<file path="src/rtl/barramento_pkg.sv">
// Shared types for the snooping bus sequencer.
// Holds the MSI state codes, bus op codes, FSM state encoding and the snoop reaction rule.
package barramento_pkg;

   typedef enum logic [1:0] {
      MSI_I = 2'b00,
      MSI_S = 2'b01,
      MSI_M = 2'b10
   } msi_t;

   typedef enum logic [1:0] {
      OP_NONE    = 2'b00,
      OP_RD_MISS = 2'b01,
      OP_WR_MISS = 2'b10,
      OP_INVAL   = 2'b11
   } bus_op_t;

   typedef enum logic [2:0] {
      ST_IDLE,
      ST_ARB,
      ST_WB,
      ST_SNOOP,
      ST_FLUSH,
      ST_MEM,
      ST_DONE
   } state_t;

   // Reaction of a non-requesting cache to a broadcast op: {needs_flush, next_state}.
   function automatic logic [2:0] snoop_rule(input logic [1:0] cur, input logic [1:0] op);
      logic [2:0] res;
      res = {1'b0, cur};
      if (cur == MSI_M && op == OP_RD_MISS) begin
         res = {1'b1, MSI_S};
      end else if (cur == MSI_M && op == OP_WR_MISS) begin
         res = {1'b1, MSI_I};
      end else if (cur == MSI_S && (op == OP_WR_MISS || op == OP_INVAL)) begin
         res = {1'b0, MSI_I};
      end
      return res;
   endfunction

endpackage

</file>
<file path="src/rtl/arbitro_rr.sv">
// Combinational round-robin arbiter: the first valid requester at or after ptr wins.
// The pointer register is owned by the caller; next_ptr is the slot after the winner.
module arbitro_rr #(
   parameter int N_CPU = 2,
   parameter int IDX_W = 1
) (
   input  logic [N_CPU-1:0] valid,
   input  logic [IDX_W-1:0] ptr,
   output logic [N_CPU-1:0] grant_oh,
   output logic [IDX_W-1:0] grant_idx,
   output logic [IDX_W-1:0] next_ptr,
   output logic             any_valid
);

   always_comb begin
      grant_oh  = '0;
      grant_idx = '0;
      any_valid = 1'b0;
      for (int k = 0; k < N_CPU; k++) begin
         if (!any_valid && valid[(int'(ptr) + k) % N_CPU]) begin
            any_valid = 1'b1;
            grant_idx = IDX_W'((int'(ptr) + k) % N_CPU);
         end
      end
      if (any_valid) begin
         grant_oh[grant_idx] = 1'b1;
      end
      next_ptr = (int'(grant_idx) == N_CPU - 1) ? '0 : grant_idx + IDX_W'(1);
   end

endmodule

</file>
<file path="src/rtl/barramento_snoop.sv">
// Shared-bus sequencer: arbitrates cache requests, runs writeback/snoop/flush/memory phases, acks requester.
// Define FLUSH_BYPASS_EN to let flushed data satisfy the requester and skip the memory read after FLUSH.
module barramento_snoop
   import barramento_pkg::*;
#(
   parameter int N_CPU      = 2,
   parameter int ADDR_W     = 4,
   parameter int WB_CYCLES  = 2,
   parameter int MEM_CYCLES = 3
) (
   input  logic                    Clock,
   input  logic                    Reset_n,
   input  logic [N_CPU-1:0]        req_valid,
   input  logic [2*N_CPU-1:0]      req_bus,
   input  logic [N_CPU-1:0]        req_wb,
   input  logic [N_CPU*ADDR_W-1:0] req_addr,
   output logic [N_CPU-1:0]        req_ready,
   input  logic [2*N_CPU-1:0]      remote_state,
   output logic                    snoop_valid,
   output logic [1:0]              snoop_op,
   output logic [ADDR_W-1:0]       snoop_addr,
   output logic [N_CPU-1:0]        remote_we,
   output logic [2*N_CPU-1:0]      remote_next,
   output logic                    mem_wr,
   output logic                    mem_rd
);

   localparam int IDX_W   = (N_CPU > 1) ? $clog2(N_CPU) : 1;
   localparam int MAX_CYC = (WB_CYCLES > MEM_CYCLES) ? WB_CYCLES : MEM_CYCLES;
   localparam int CNT_W   = $clog2(MAX_CYC) + 1;
   localparam logic [CNT_W-1:0] WB_LOAD  = CNT_W'(WB_CYCLES - 1);
   localparam logic [CNT_W-1:0] MEM_LOAD = CNT_W'(MEM_CYCLES - 1);

   state_t            state_q, state_d;
   logic [CNT_W-1:0]  cnt_q, cnt_d;
   logic [IDX_W-1:0]  grant_q, grant_d;
   logic [IDX_W-1:0]  ptr_q, ptr_d;
   logic [1:0]        op_q, op_d;
   logic [ADDR_W-1:0] addr_q, addr_d;

   logic [N_CPU-1:0]  arb_oh;
   logic [IDX_W-1:0]  arb_idx;
   logic [IDX_W-1:0]  arb_next;
   logic              arb_any;
   logic [1:0]        bus_arr  [N_CPU];
   logic [ADDR_W-1:0] addr_arr [N_CPU];
   logic [N_CPU-1:0]  flush_vec;
   logic              snoop_active;
   logic              any_flush;

   arbitro_rr #(
      .N_CPU (N_CPU),
      .IDX_W (IDX_W)
   ) u_arb (
      .valid     (req_valid),
      .ptr       (ptr_q),
      .grant_oh  (arb_oh),
      .grant_idx (arb_idx),
      .next_ptr  (arb_next),
      .any_valid (arb_any)
   );

   assign snoop_active = (state_q == ST_SNOOP);

   generate
      for (genvar gi = 0; gi < N_CPU; gi++) begin : g_cpu
         logic       peer;
         logic [2:0] rule;
         assign bus_arr[gi]  = req_bus[2*gi +: 2];
         assign addr_arr[gi] = req_addr[gi*ADDR_W +: ADDR_W];
         // The requester never snoops its own broadcast.
         assign peer = snoop_active && (grant_q != IDX_W'(gi));
         assign rule = snoop_rule(remote_state[2*gi +: 2], op_q);
         assign remote_next[2*gi +: 2] = peer ? rule[1:0] : 2'b00;
         assign remote_we[gi]  = peer && (rule[1:0] != remote_state[2*gi +: 2]);
         assign flush_vec[gi]  = peer && rule[2];
         assign req_ready[gi]  = (state_q == ST_DONE) && (grant_q == IDX_W'(gi));
      end
   endgenerate

   assign any_flush   = |flush_vec;
   assign snoop_valid = snoop_active;
   assign snoop_op    = snoop_active ? op_q : 2'b00;
   assign snoop_addr  = snoop_active ? addr_q : '0;
   assign mem_wr      = (state_q == ST_WB) || (state_q == ST_FLUSH);
   assign mem_rd      = (state_q == ST_MEM);

   always_comb begin
      state_d = state_q;
      cnt_d   = cnt_q;
      grant_d = grant_q;
      ptr_d   = ptr_q;
      op_d    = op_q;
      addr_d  = addr_q;
      case (state_q)
         ST_IDLE: begin
            if (|req_valid) state_d = ST_ARB;
         end
         ST_ARB: begin
            if (arb_any) begin
               grant_d = arb_idx;
               ptr_d   = arb_next;
               op_d    = bus_arr[arb_idx];
               addr_d  = addr_arr[arb_idx];
               if (bus_arr[arb_idx] == OP_NONE) begin
                  state_d = ST_DONE;
               end else if (|(req_wb & arb_oh)) begin
                  state_d = ST_WB;
                  cnt_d   = WB_LOAD;
               end else begin
                  state_d = ST_SNOOP;
               end
            end else begin
               state_d = ST_IDLE;
            end
         end
         ST_WB: begin
            if (cnt_q == '0) state_d = ST_SNOOP;
            else             cnt_d   = cnt_q - CNT_W'(1);
         end
         ST_SNOOP: begin
            if (op_q == OP_INVAL) begin
               state_d = ST_DONE;
            end else if (any_flush) begin
               state_d = ST_FLUSH;
               cnt_d   = WB_LOAD;
            end else begin
               state_d = ST_MEM;
               cnt_d   = MEM_LOAD;
            end
         end
         ST_FLUSH: begin
            if (cnt_q == '0) begin
`ifdef FLUSH_BYPASS_EN
               state_d = ST_DONE;
`else
               state_d = ST_MEM;
               cnt_d   = MEM_LOAD;
`endif
            end else begin
               cnt_d = cnt_q - CNT_W'(1);
            end
         end
         ST_MEM: begin
            if (cnt_q == '0) state_d = ST_DONE;
            else             cnt_d   = cnt_q - CNT_W'(1);
         end
         ST_DONE: begin
            state_d = ST_IDLE;
         end
         default: begin
            state_d = ST_IDLE;
         end
      endcase
   end

   always_ff @(posedge Clock or negedge Reset_n) begin
      if (!Reset_n) begin
         state_q <= ST_IDLE;
         cnt_q   <= '0;
         grant_q <= '0;
         ptr_q   <= '0;
         op_q    <= 2'b00;
         addr_q  <= '0;
      end else begin
         state_q <= state_d;
         cnt_q   <= cnt_d;
         grant_q <= grant_d;
         ptr_q   <= ptr_d;
         op_q    <= op_d;
         addr_q  <= addr_d;
      end
   end

endmodule

</file>
<file path="config.mk">
export PLATFORM = asap7
export DESIGN_NAME = barramento_snoop
export DESIGN_NICKNAME = d
export VERILOG_FILES = /design/src/rtl/barramento_pkg.sv /design/src/rtl/arbitro_rr.sv /design/src/rtl/barramento_snoop.sv
export SDC_FILE = /design/constraint.sdc
export NUM_CORES = 1
export LEC_CHECK = 0
export ABC_AREA = 1
export BUFFER_PORTS_ARGS = -buffer_cell BUFx2_ASAP7_75t_R
export CORE_AREA = 1.2 1.2 7.5 7.7
export CORNER = BC
export CTS_CLUSTER_DIAMETER = 10
export DETAILED_ROUTE_END_ITERATION = 10
export DIE_AREA = 0 0 8.7 8.9
export GPL_TIMING_DRIVEN = 0
export MAX_ROUTING_LAYER = M5
export PLACE_DENSITY = 0.8
export SLEW_MARGIN = 0
export SYNTH_ARGS = -nofsm -noshare
export SYNTH_HDL_FRONTEND = slang
export SYNTH_SLANG_ARGS = --single-unit
</file>
<file path="constraint.sdc">
# times in ps, capacitances in fF
create_clock -name Clock -period 201 [get_ports Clock]
set_input_delay 40.2 -clock Clock [delete_from_list [all_inputs] [get_ports Clock]]
set_output_delay 40.2 -clock Clock [all_outputs]
set_load 1 [all_outputs]
</file>
Word-level counts from Yosys, hierarchy flattened
Index checks and enable logic that the tools add are counted.
- bits in registers: 14
- input port bits: 22
- output and inout port bits: 17
- word-level logic and storage cells: 119
- add/sub/neg operators: 3
- magnitude comparators: 5
- equality and inequality tests: 24
- muxes and demuxes: 47
- bitwise logic cells: 4
- reductions and logical operators: 30
- operators with widths (cell ; number):
    $mux 3 ; 16
    $mux 2 ; 11
    $pmux 3 s6 ; 1
    $logic_and 1x1->1 ; 16
    $mux 4 ; 4
    $mux 1 ; 13
    $ne 2x2->1 const B ; 6
    $pmux 3 s4 ; 1
    $eq 3x3->1 const B ; 3
    $eq 2x2->1 const B ; 4
    $reduce_or 2->1 ; 4
    $eq 2x1->1 const B ; 3
    $eq 3x2->1 const B ; 2
    $logic_not 3->1 ; 2
    $ne 2x1->1 const B ; 3
    $reduce_and 6->1 ; 1
    $lt 1x2->1 const B ; 2
    $ne 2x2->1 ; 2
    $reduce_and 4->1 ; 1
    $reduce_bool 4->1 ; 1
    $eq 3x1->1 const B ; 1
    $lt 2x3->1 const B ; 1
    $sub 3x1->3 const B ; 1
    $add 1x1->1 const B ; 2
    11 further kinds ; 12

Longest topological paths before layout
Gate-level depths: netlist (run 1).
- depth in word-level cells: 18
- gate-level depth with buffers: 10
- mapped depth without buffers: 9

Hierarchy
Synthesis (run 1) repeated with hierarchy kept, for this count alone.
- cell total of the unflattened synthesis: 164
- area total of the unflattened synthesis: 19.523 um^2
- by module, submodules not included (module ; instances ; cells an instance ; area each (um^2) ; seq. area each (um^2)):
    barramento_snoop ; 1 ; 156 ; 18.837 ; 5.307
    arbitro_rr ; 1 ; 8 ; 0.685 ; 0.000

Worst setup path after synthesis (run 1)
Ideal clock, no wire load.
- path type: register to register
- start: reg state_q[2]
- end: reg state_q[0]
- setup time: 15.0 ps
- arrival: 176.7 ps
- required time: 186.0 ps
- setup slack: 9.3 ps
- cell stages (with the launch flop): 10
- path buffers: 1
- clock period less this slack: 191.7 ps
- path through: DFFASRHQNx1 INVx2 NOR2x2 NAND2x2 NOR2x2 BUFx6f OAI21x1 OAI21x1 NOR2x1 AOI21x1
- longest elaborated chain between the ends: 7
- elaborated cells between the ends (all ways): 19
- classes of those cells: eq/ne: 9; mux: 3; reduce/logical: 7
- ends and longest elaborated chain (item ; line ; text):
    from (decl) ; barramento_snoop.sv:34 ; state_t state_q, state_d;
    from (signal assigned) ; barramento_snoop.sv:166 ; state_q <= state_d;
    $eq 3x2->1 ; barramento_snoop.sv:63, barramento_snoop.sv:95 ;
    $logic_and 1x1->1 ; barramento_snoop.sv:72 ; assign peer = snoop_active && (grant_q != IDX_W'(gi));
    $logic_and 1x1->1 ; barramento_snoop.sv:76 ; assign flush_vec[gi] = peer && rule[2];
    $reduce_or 2->1 ; barramento_snoop.sv:81 ; assign any_flush = |flush_vec;
    $mux 1 ; barramento_snoop.sv:124 ; end else if (any_flush) begin
    $mux 2 ; barramento_snoop.sv:122 ; if (op_q == OP_INVAL) begin
    $pmux 3 s6 ; barramento_snoop.sv:95 ; case (state_q)
Parallel ways exist; a longest one is shown, timed or not.
A chain may end at the register's enable or synchronous reset.

Worst setup path after layout (run 1)
- start: reg state_q[0]
- end: out remote_next[3]
- longest elaborated chain between the ends: 3
- ends and longest elaborated chain (item ; line ; text):
    $eq 3x2->1 ; barramento_snoop.sv:63 ; assign snoop_active = (state_q == ST_SNOOP);
    $logic_and 1x1->1 ; barramento_snoop.sv:72 ;
    $mux 2 ; barramento_snoop.sv:74 ; assign remote_next[2*gi +: 2] = peer ? rule[1:0] : 2'b00;
    to (decl) ; barramento_snoop.sv:23 ; output logic [2*N_CPU-1:0] remote_next,
Every way passes these cells.

==> results of run 1 <==
-- synthesized netlist by cell type --
cell type,number
AOI22x1_ASAP7_75t_R,1
BUFx12f_ASAP7_75t_R,1
INVx1_ASAP7_75t_R,30
AOI21x1_ASAP7_75t_R,6
NAND2x1_ASAP7_75t_R,24
DFFASRHQNx1_ASAP7_75t_R,14
NAND2x2_ASAP7_75t_R,5
INVx8_ASAP7_75t_R,1
OA211x2_ASAP7_75t_R,2
OA21x2_ASAP7_75t_R,7
OAI21x1_ASAP7_75t_R,12
NOR3x1_ASAP7_75t_R,3
NOR2x2_ASAP7_75t_R,4
AND2x2_ASAP7_75t_R,4
TIEHIx1_ASAP7_75t_R,1
AO221x1_ASAP7_75t_R,4
AND4x1_ASAP7_75t_R,3
AND3x1_ASAP7_75t_R,12
INVx2_ASAP7_75t_R,1
INVx3_ASAP7_75t_R,1
NOR2x1_ASAP7_75t_R,20
BUFx3_ASAP7_75t_R,1
AO21x1_ASAP7_75t_R,9
BUFx6f_ASAP7_75t_R,2
BUFx2_ASAP7_75t_R,3
NAND3x1_ASAP7_75t_R,7
XNOR2x2_ASAP7_75t_R,1
-- area by class of cell --
type                       count  area share (%)
clock buffer                   3           0.792
tap                           46            4.86
buffer                         7            3.33
multi-input combinational    124            48.5
timing repair buffer          53            15.4
sequential                    14            19.2
inverter                      33            5.76
tie                           14            2.22
-- state kept, by name, indices dropped and copies added (netlist names) --
signal and cells:
state_q 3, addr_q 4, grant_q 1, op_q 2, cnt_q 3, ptr_q 1
-- path summary, 6_finish.rpt --
path	from	depth (start not counted)	slack (ps)	end
setup / recovery	state_q[0]	6	-8	remote_next[3]
hold / removal	Reset_n	1	12	cnt_q[2]
setup reg to reg	state_q[0]	12	-2	cnt_q[1]
hold reg to reg	cnt_q[2]	3	48	cnt_q[2]
max in group asynchronous	Reset_n	1	177	addr_q[0]
min in group Clock	req_addr[0]	2	22	addr_q[0]
-- per-stage QoR --
stage	setup TNS (ps)	cells	util, %	hold slack (ps)
2_1_floorplan	0	192	-	23.3
3_3_place_gp	-3.23	274	66.2	45.1
3_5_place_dp	-3.63	274	66.2	45.2
4_1_cts	-58.8	289	69.9	12.1
5_1_grt	-154	294	71.6	11.7
6_report	-68.3	294	71.6	11.8
-- per-layer routing --
metal,GRT usage (%),vias up
M7,-,-
M6,-,0
M5,3.25,0
M4,0.840,24
M3,13.9,82
M2,14.8,890
M1,-,699
-- cells by family (layout without fill, tap and decap cells) --
logic type,after synthesis,in the layout,synth area share [%]
AO/OA/AOI/OAI,41,41,21.7
XOR/XNOR,1,1,0.764
buffers and inverters,40,96,11.7
flip-flops,14,14,25.3
other,1,14,0.208
AND/OR/NAND/NOR,82,82,40.3
-- what timing repair did --
item,in CTS,in global routing
setup buffers,12,4
endpoints found under the hold margin,0,0
setup endpoints to repair,15,20
pin swaps,9,2
gates resized for setup,10,5
gates cloned,0,1
-- worst max-delay path: stages, from the launching register on --
cell,delay (ps)
DFFASRHQNx1_ASAP7_75t_R,44
BUFx12_ASAP7_75t_R,20
INVx8_ASAP7_75t_R,5
NAND2x2_ASAP7_75t_R,9
NOR3x1_ASAP7_75t_R,15
OA211x2_ASAP7_75t_R,30
BUFx3_ASAP7_75t_R,13
-- where the power goes --
group	internal, W	leakage (nW)	switching [W]
logic	0.000385	13.8	0.000474
clock network	0.0000203	0.130	0.0000325
registers	0.000183	1.61	0.0000402
==> run summary, run 1 <==
The cell area that synthesis handed to floorplanning was 21.0 um2. In this run, CTS created clock tree buffers numbering 3. TritonCTS built the clock tree.

Flip-flop and latch count after synthesis: 14. Routability-driven placement finished with a final weighted congestion of 0.547. From left edge to right edge, the die measures 8.70 um.

The kind of critical path was register to output pin. The average instance in the mapped netlist occupies 0.117 um2. The flow ran to the end, but the final reports show violations.

For the finished layout, the period the worst path requires is 209 ps. The total DRC errors in the routed layout is 0, and the ratio of cells with drive above 1 in the final layout is 36.7%. The max-slew headroom at the worst pin is 84.2%, and the floorplan row count is 23. The total iterations of the first detailed-routing run was 3. The logs give 5.31 um2 for the area occupied by registers and -3.63 ps for the setup slack at placement.

The die is 8.90 um tall. The logs give 160 um for the M2 layer wirelength in the final routing and 54.4% for the effective utilization at floorplan. Clock latency on the worst-skew pair, taken at its later pin, is 31 ps. Yosys attributes the largest share of cell area to DFFASRHQNx1_ASAP7_75t_R, NAND2x1_ASAP7_75t_R, NOR2x1_ASAP7_75t_R. The logs give 0 for the number of failing hold endpoints at the final stage and 2 for the clock tree buffer depth. The number of input and output port buffers inserted came out at 36. Dividing the detail-routed via count by the number of cells gives 5.77. The via count of the first global-routing pass is 1570. After detailed routing, the average wire length per cell comes to 1.44 um. After filler insertion, the fill cell instance count of the layout stands at 232.

Entering global routing, the biggest net connects 15 pins. For this design, the sink count on the clock tree is 14. In the synthesized netlist, the number of instances is 179. Across the run, the number of max-cap violations was 0.

For the antenna diode instance count, the log shows 0. Hold repair after CTS inserted 0 buffers. The share of the cycle needed by the critical path after routing is 104%, and the power density over the cells is 41100 nW/um2. Data on the critical path is required at its endpoint by 161 ps. The die covers 77.4 um2. Clock tree root driver cell: BUFx2_ASAP7_75t_R.

The logs give 211 um for the detailed-routed wire length on M3 and 4.79 GHz for the highest attainable clock frequency. Synthesis instantiated 27 different standard cells from the library. The run gives 25.5 um2 as the standard cell area after detailed placement. The post-route clock skew was 1.90 ps. For the M4 routed wirelength, the log shows 27 um. The worst setup path is launched from a register. The worst IR drop on VDD came out at 8.74 mV. The top cell types in the final layout, fill and taps aside, are BUFx2_ASAP7_75t_R, INVx1_ASAP7_75t_R, BUFx3_ASAP7_75t_R, NAND2x1_ASAP7_75t_R, NOR2x1_ASAP7_75t_R.

With fillers left out, the area of the finished cells amounts to 27.6 um2. After clock tree synthesis, the clock-pin slew on the worst setup and hold paths is 18 ps. Summed over all cells, the static leakage comes to 15.5 nW.

In this run the remaining antenna-violating nets after routing total 0. The dominant cell type by area after synthesis is DFFASRHQNx1_ASAP7_75t_R. The highest fanout seen on the critical path was 3. Uppermost signal routing layer after detailed routing: M5. The slew at the pin closest to its max-slew limit works out to 50.6 ps. For the depth of the CTS H-tree, the log shows 1.

The design draws 0.00114 W. Pin placement for this block handled 39 I/O pins. The post-route worst setup slack is -7.81 ps, and the fraction of the yosys area taken by sequential cells is 25.3%. Summed over all nets, the half-perimeter wirelength after detailed placement is 316 um. Most common cell after layout, fill and taps aside: BUFx2_ASAP7_75t_R. The run gives 681 um as the global-route wire length before repair. The area overhead of the layout relative to synthesis works out to 31.5%. The run gives 38.6 um2 as the core area. Path type of the worst min-delay path: input pin to async pin. The final reports fail on setup timing.

The final layout net count was 272; the critical path arrival was 169 ps. The tools report the final max-slew violation count as 0. The total routing usage reported by global routing is 8.80%, and the area of the multi-input gates is 13.4 um2. The run gives 1 as the synthesis warning total. Setup violations remaining at the end of the flow were counted as 13. The tools report the total length of routed wires as 424 um. Setup repair after global routing could not meet its margin everywhere. Summed over its instances, the top area cell type makes up 25.3% of the synthesized netlist area. The routed layout has 1695 vias. For this block, the initial DRC count from the detailed router was 8.

The kind of end point of the critical path was an output pin. The total overflow left after global routing is 0.
No activity file was read; power rests on OpenSTA's default activity.
==> run 2: changes to the inputs <==
--- a/config.mk
+++ b/config.mk
@@ -15,6 +15,7 @@
 export GPL_TIMING_DRIVEN = 0
 export MAX_ROUTING_LAYER = M5
 export PLACE_DENSITY = 0.8
+export SETUP_SLACK_MARGIN = 50.0
 export SLEW_MARGIN = 0
 export SYNTH_ARGS = -nofsm -noshare
 export SYNTH_HDL_FRONTEND = slang
==> run summary, run 2 (same netlist as run 1, synthesis figures left out) <==
The vertical die dimension is 8.90 um (unchanged). Critical path, cell by cell: BUFx12, INVx8, NAND2x2, NOR3x1, OA211x2, BUFx3 (unchanged). The utilization after layout was 76.9% (was 71.6%). For the count of fill cells added during filler insertion, the log shows 202 (was 232). The run gives 36 (was 8) as the number of design-rule violations left by the first detailed-router iteration. The run gives 455 um (was 424 um) as the total length of routed wires. The global-route wire length before repair is 712 um (was 681 um). The largest stage delay on the critical path is 44 ps (about the same), and the highest fanout seen on the critical path is 3 (unchanged). Highest attainable clock frequency: 4.72 GHz (was 4.79 GHz).

The flip-flop count of the largest register after layout works out to 4 (unchanged). The average wire per cell in the routed design is 1.47 um (was 1.44 um). The total of endpoints with negative setup slack in the final report is 14 (was 13). The family with the most delay on the worst path is flip-flops (unchanged). The detailed-route via count was 1743 (was 1695); the final non-filler cell total was 309 (was 294).

The leakage power total was 17.9 nW (was 15.5 nW); the critical path arrival was 172 ps (was 169 ps). The tools report the required time of the critical path as 161 ps (about the same). The clock power share came out at 6.1% (was 4.6%). The area overhead of the layout relative to synthesis is 41.2% (was 31.5%). The register bank with the most flops was addr_q (unchanged). The flow ran to the end, but the final reports show violations. Setup repair after global routing could not meet its margin everywhere. For the depth of the CTS H-tree, the log shows 1 (unchanged). Top flop regs: addr_q: 4 flops, cnt_q: 3 flops, state_q: 3 flops (unchanged). The antenna diode instance count was 0 (unchanged); the number of failing hold endpoints at the final stage was 0 (unchanged). The final max-slew violation count was 0 (unchanged); the global placer's final weighted congestion was 0.536 (was 0.547).

The clock transition at the registers of the reported paths is 19 ps (was 18 ps), and the die width is 8.70 um (unchanged). The post-route worst setup slack came out at -10.9 ps (was -7.81 ps). The number of input and output port buffers inserted works out to 36 (unchanged). The core area came out at 38.6 um2 (unchanged). TritonCTS built the clock tree. The worst IR drop on VDD is 10.6 mV (was 8.74 mV), and the clock tree buffer depth is 2 (unchanged). The shortest period the worst path allows is 212 ps (was 209 ps), and the total DRC errors in the routed layout is 0 (unchanged).

The run gives 1650 (was 1570) as the via count of the first global-routing pass. The share of the cycle needed by the critical path after routing was 105% (was 104%); the effective utilization at floorplan was 54.4% (unchanged). The switching portion of total power is 45.5% (was 48.2%), and the total iterations of the first detailed-routing run is 2 (was 3). The setup slack at placement is 1.10 ps (was -3.63 ps). Highest-count cells in the layout ignoring fill and taps: BUFx3_ASAP7_75t_R, BUFx2_ASAP7_75t_R, INVx1_ASAP7_75t_R (was BUFx2_ASAP7_75t_R, INVx1_ASAP7_75t_R, BUFx3_ASAP7_75t_R, NAND2x1_ASAP7_75t_R, NOR2x1_ASAP7_75t_R). The M2 layer wirelength in the final routing was 179 um (was 160 um); the number of buffers created by CTS was 3 (unchanged). The tools report the kind of end point of the critical path as an output pin (unchanged). The largest net degree at the start of global routing is 15 (unchanged), and the max-slew headroom at the worst pin is 85.2% (was 84.2%).

The highest-delay cell along the critical path is DFFASRHQNx1_ASAP7_75t_R (unchanged). Number of sinks handled by clock tree synthesis: 14 (unchanged). The type of origin of the critical path was a register (unchanged). The number of maximum-capacitance constraint violations was 0 (unchanged). The via density per instance came out at 5.64 (was 5.77). The kind of critical path is register to output pin (unchanged). Total routing usage reported by global routing: 9.28% (was 8.80%). The sum of buffers and inverters on the critical path was 3 (unchanged). The tools report the final setup TNS as -97.6 ps (was -68.3 ps).

Power density over the cells: 43100 nW/um2 (was 41100 nW/um2). The run gives 76.5% (was 75.7%) as the relative contribution of combinational cells to total power. The logs give 0.000581 W (was 0.000547 W) for the power dissipated by switching net loads and 316 um (about the same) for the post-DP HPWL.

The overall die area was 77.4 um2 (unchanged); the cell-internal power was 0.000696 W (was 0.000588 W). Path type of the worst min-delay path: input pin to async pin (unchanged). The most common cell after layout, fill and taps aside was BUFx3_ASAP7_75t_R (was BUFx2_ASAP7_75t_R). The tools report the final layout net count as 286 (was 272). For the sum of overflow across all layers after global routing, the log shows 0 (unchanged). The floorplan row count was 23 (unchanged). The cell count after placement was 274 (unchanged). The tools report the clock tree root driver cell as BUFx2_ASAP7_75t_R (unchanged).

The post-route clock skew was 2.12 ps (was 1.90 ps). The tools report the M4 routed wirelength as 24 um (was 27 um). The worst hold-check slack was 10.6 ps (was 11.8 ps); the count of nets left with antenna violations after detail routing was 0 (unchanged). Failing checks: setup timing (unchanged).

The detailed-routed wire length on M3 is 226 um (was 211 um). For the count of boundary I/O pins, the log shows 39 (unchanged). The ratio of cells with drive above 1 in the final layout was 42.2% (was 36.7%); the proportion of power drawn by flip-flops and latches was 17.4% (was 19.7%).

The slew at the pin closest to its max-slew limit was 47.5 ps (was 50.6 ps); the clock latency on the worst-skew pair was 31 ps (about the same).
## run 2: routing by layer
layer	GRT usage, %	part of all wire (%)	vias up
M6	-	0	0
M4	0.840	5.3	25
M5	3.42	5.3	0
M3	15.0	50	95
M2	15.1	39	894
M1	-	-	729
M7	-	0	-
## run 2: timing repair
item,4_1_cts,5_1_grt
hold buffers,0,0
gates cloned,1,1
endpoints found under the setup margin,31,31
pin swaps,9,12
setup buffers,20,9
resized for setup,21,15
## run 2: worst reg2reg max path, stage delays in order, from the launching register on
cell and delay, ps:
DFFASRHQNx1_ASAP7_75t_R 51, BUFx3_ASAP7_75t_R 21, BUFx6f_ASAP7_75t_R 13, NOR2x2_ASAP7_75t_R 12
NAND2x2_ASAP7_75t_R 13, BUFx6f_ASAP7_75t_R 13, AOI21x1_ASAP7_75t_R 9, OAI21x1_ASAP7_75t_R 18
BUFx3_ASAP7_75t_R 19, OAI21x1_ASAP7_75t_R 8, NAND2x1_ASAP7_75t_R 11
## run 2: cell type report
| class | instances | area, um2 | share of cell area [%] |
|---|---|---|---|
| buffer | 7 | 0.919 | 3.10 |
| inverter | 33 | 1.69 | 5.71 |
| timing repair buffer | 67 | 5.95 | 20.1 |
| tie | 14 | 0.612 | 2.07 |
| clock buffer | 4 | 0.394 | 1.33 |
| multi-input combinational | 124 | 13.4 | 45.3 |
| sequential | 14 | 5.31 | 17.9 |
| tap | 46 | 1.34 | 4.53 |
## run 2: path summary, 6_finish.rpt
path | startpoint | end | slack (ps) | cells past startpoint
worst min-delay path | Reset_n | cnt_q[2] | 11 | 1
worst max register to register | state_q[2] | cnt_q[2] | 2 | 10
worst max-delay path | state_q[0] | remote_next[1] | -11 | 6
max in group asynchronous | Reset_n | addr_q[2] | 180 | 1
worst min register to register | cnt_q[2] | cnt_q[2] | 48 | 3
min in group Clock | req_addr[1] | addr_q[1] | 20 | 2
## run 2: power groups by stage
stage	Combinational, W	Clock [W]	Sequential (W)
after floorplan	0.000635	0	0.000232
after global placement	0.000721	0	0.000235
after detailed placement	0.000724	0	0.000236
after CTS	0.000880	0.0000793	0.000222
after global routing	0.00102	0.0000823	0.000224
final	0.000977	0.0000779	0.000222
## run 2: per-stage QoR
step	power [W]	instance area (um2)
global placement	0.000956	25.5
global route	0.00133	29.6
finish	0.00128	29.6
CTS	0.00118	28.3
detailed placement	0.000960	25.5
floorplan	0.000867	21.6
==> run 3: changes to the inputs <==
--- a/config.mk
+++ b/config.mk
@@ -7,11 +7,11 @@
 export LEC_CHECK = 0
 export ABC_AREA = 1
 export BUFFER_PORTS_ARGS = -buffer_cell BUFx2_ASAP7_75t_R
-export CORE_AREA = 1.2 1.2 7.5 7.7
+export CORE_AREA = 1 1 7.3 7.5
 export CORNER = BC
 export CTS_CLUSTER_DIAMETER = 10
 export DETAILED_ROUTE_END_ITERATION = 10
-export DIE_AREA = 0 0 8.7 8.9
+export DIE_AREA = 0 0 8.3 8.5
 export GPL_TIMING_DRIVEN = 0
 export MAX_ROUTING_LAYER = M5
 export PLACE_DENSITY = 0.8
==> constraint.sdc (replaced) <==
# times in ps, capacitances in fF
create_clock -name Clock -period 201 [get_ports Clock]
set_input_delay 10.05 -clock Clock [delete_from_list [all_inputs] [get_ports Clock]]
set_output_delay 10.05 -clock Clock [all_outputs]
set_load 1 [all_outputs]
==> run summary, run 3 (same netlist as run 1, synthesis figures left out) <==
The run finished with clean final reports. The most common cell after layout, fill and taps aside was BUFx2_ASAP7_75t_R (was BUFx3_ASAP7_75t_R). The vertical die dimension was 8.50 um (was 8.90 um). The tools report the number of design-rule violations left by the first detailed-router iteration as 14 (was 36). The slew at the pin closest to its max-slew limit was 49.6 ps (was 47.5 ps). The flip-flop count of the largest register after layout came out at 4 (unchanged).

The run gives 11.3% (was 9.28%) as the total routing usage reported by global routing. The clock latency on the worst-skew pair was 30 ps (was 31 ps). The detailed-routed wire length on M3 came out at 232 um (was 226 um).

The floorplan row count is 23 (unchanged). The M2 layer wirelength in the final routing is 179 um (unchanged). The critical path arrival is 178 ps (was 172 ps), and the average wire per cell in the routed design is 1.46 um (was 1.47 um). Highest-delay cell along the critical path: DFFASRHQNx1_ASAP7_75t_R (unchanged). The logs give 35 um (was 24 um) for the M4 routed wirelength and 38.9 um2 (was 38.6 um2) for the core area. The run gives 0 (unchanged) as the number of maximum-capacitance constraint violations. The logs give 10.8 mV (was 10.6 mV) for the worst IR drop on VDD and 0.00132 W (was 0.00128 W) for the total power.

The number of input and output port buffers inserted is 36 (unchanged), and the total length of routed wires is 465 um (was 455 um). Top flop regs: addr_q: 4 flops, cnt_q: 3 flops, state_q: 3 flops (unchanged). The largest stage delay on the critical path came out at 44 ps (about the same). Via count of the first global-routing pass: 1716 (was 1650). For hold timing, the worst endpoint is addr_q[0]. Setup repair after global routing could not meet its margin everywhere.

The area overhead of the layout relative to synthesis works out to 47.5% (was 41.2%). The final setup TNS was 0 ps (was -97.6 ps); the final layout net count was 297 (was 286). The max-slew headroom at the worst pin came out at 84.5% (was 85.2%). The run gives 0.522 (was 0.536) as the global placer's final weighted congestion. The total DRC errors in the routed layout is 0 (unchanged). The kind of critical path was register to output pin (unchanged). The leakage power total is 18.9 nW (was 17.9 nW), and the final max-slew violation count is 0 (unchanged). The antenna diode instance count came out at 0 (unchanged). The shortest period the worst path allows is 188 ps (was 212 ps).

Highest fanout seen on the critical path: 4 (was 3). The required time of the critical path is 191 ps (was 161 ps). Highest-count cells in the layout ignoring fill and taps: BUFx2_ASAP7_75t_R, BUFx3_ASAP7_75t_R, INVx1_ASAP7_75t_R (was BUFx3_ASAP7_75t_R, BUFx2_ASAP7_75t_R, INVx1_ASAP7_75t_R). The number of buffers created by CTS came out at 3 (unchanged). The run gives 39 (unchanged) as the count of boundary I/O pins. The clock tree buffer depth was 2 (unchanged). The die width is 8.30 um (was 8.70 um).

Kind of end point of the critical path: an output pin (unchanged). Total iterations of the first detailed-routing run: 3 (was 2). The clock tree root driver cell is BUFx2_ASAP7_75t_R (unchanged). The worst hold path begins at req_addr[0].

The count of fill cells added during filler insertion was 170 (was 202). TritonCTS built the clock tree. The largest net degree at the start of global routing was 15 (unchanged). The path type of the worst min-delay path is input pin to register (was input pin to async pin). Effective utilization at floorplan: 54.0% (was 54.4%). Launch instance of the worst register-to-register path: state_q[2] (unchanged). The worst hold-check slack was 3.63 ps (was 10.6 ps); the clock transition at the registers of the reported paths was 18 ps (was 19 ps).

Depth of the CTS H-tree: 1 (unchanged). The setup slack of the most critical reg-to-reg path came out at 14 ps (was 2 ps). The type of origin of the critical path is a register (unchanged). Share of the cycle needed by the critical path after routing: 93.8% (was 105%). Critical path, cell by cell: BUFx12, INVx8, NAND2x2, NOR3x1, OA211x2, BUFx3 (unchanged). The number of cells on the worst hold path is 3, and the post-route clock skew is 1.61 ps (was 2.12 ps).

The tools report the critical register-to-register path endpoint as state_q[0] (was cnt_q[2]). The power density over the cells was 42500 nW/um2 (was 43100 nW/um2); the utilization after layout was 79.6% (was 76.9%). Via density per instance: 5.77 (was 5.64). The logs give 14 (unchanged) for the number of sinks handled by clock tree synthesis and 1842 (was 1743) for the detailed-route via count. The number of cells traversed by the worst register-to-register path is 8 (was 10), and the post-DP HPWL is 319 um (was 316 um). The number of failing hold endpoints at the final stage was 0 (unchanged); the highest attainable clock frequency was 5.31 GHz (was 4.72 GHz).

The tools report the sum of overflow across all layers after global routing as 0 (unchanged). The uppermost signal routing layer after detailed routing is M5 (unchanged). The total of endpoints with negative setup slack in the final report came out at 0 (was 14). The count of nets left with antenna violations after detail routing came out at 0 (unchanged). The ratio of cells with drive above 1 in the final layout was 46.9% (was 42.2%); the overall die area was 70.6 um2 (was 77.4 um2). The tools report the global-route wire length before repair as 766 um (was 712 um). The register bank with the most flops is addr_q (unchanged).
==> run 3: cell type report <==
cell class | count | area (um2) | area share, %
multi-input cells | 124 | 13.9 | 44.9
repair buffers | 78 | 6.94 | 22.4
plain buffers | 7 | 0.919 | 2.97
inverters | 33 | 1.72 | 5.56
clock buffers | 3 | 0.219 | 0.706
tie cells | 14 | 0.612 | 1.98
well taps | 46 | 1.34 | 4.33
flip-flops and latches | 14 | 5.31 | 17.1
==> run 3: layer usage <==
| metal | GRT usage, % | vias to the layer above |
|---|---|---|
| M1 | - | 749 |
| M2 | 19.4 | 978 |
| M3 | 18.3 | 95 |
| M4 | 1.19 | 20 |
| M5 | 2.95 | 0 |
| M6 | - | 0 |
| M7 | - | - |
==> run 3: critical path, delay by kind of cell, from the launching register on <==
family / cells / cell delay, ps
flops: 1 / 44
simple gates: 2 / 32
compound gates: 1 / 31
buf+inv: 3 / 39
==> run 3: timing repair <==
| action | in CTS | in global routing |
|---|---|---|
| gates cloned | 2 | 0 |
| hold endpoints to repair | 18 | 0 |
| setup endpoints to repair | 31 | 31 |
| resized for setup | 29 | 18 |
| pin swaps | 15 | 10 |
| setup buffers | 29 | 1 |
| hold buffers | 10 | 0 |
==> run 3: where the power goes <==
part | internal, W | total, W | switching [W]
clock network | 0.0000203 | 0.0000526 | 0.0000323
logic | 0.000504 | 0.00103 | 0.000529
registers | 0.000183 | 0.000230 | 0.0000474
==> run 3: how the worst max path moves through the flow <==
stage,cells past startpoint,endpoint,slack [ps],start
after CTS,6,remote_next[3],12,state_q[0]
after global placement,9,state_q[0],2,state_q[2]
after global routing,6,remote_next[1],6,state_q[0]
final,6,remote_next[1],13,state_q[0]
after detailed placement,9,state_q[0],0.8,state_q[2]
after floorplan,9,state_q[0],13,state_q[2]
==> run 3: stage by stage <==
| stage | cells | cell area [um2] | setup WS (ps) |
|---|---|---|---|
| detailed placement | 274 | 25.5 | 0.798 |
| CTS | 318 | 30.3 | 11.5 |
| floorplan | 192 | 21.6 | 13.5 |
| finish | 319 | 31.0 | 12.5 |
| global route | 319 | 31.0 | 5.54 |
| global placement | 274 | 25.5 | 2.04 |
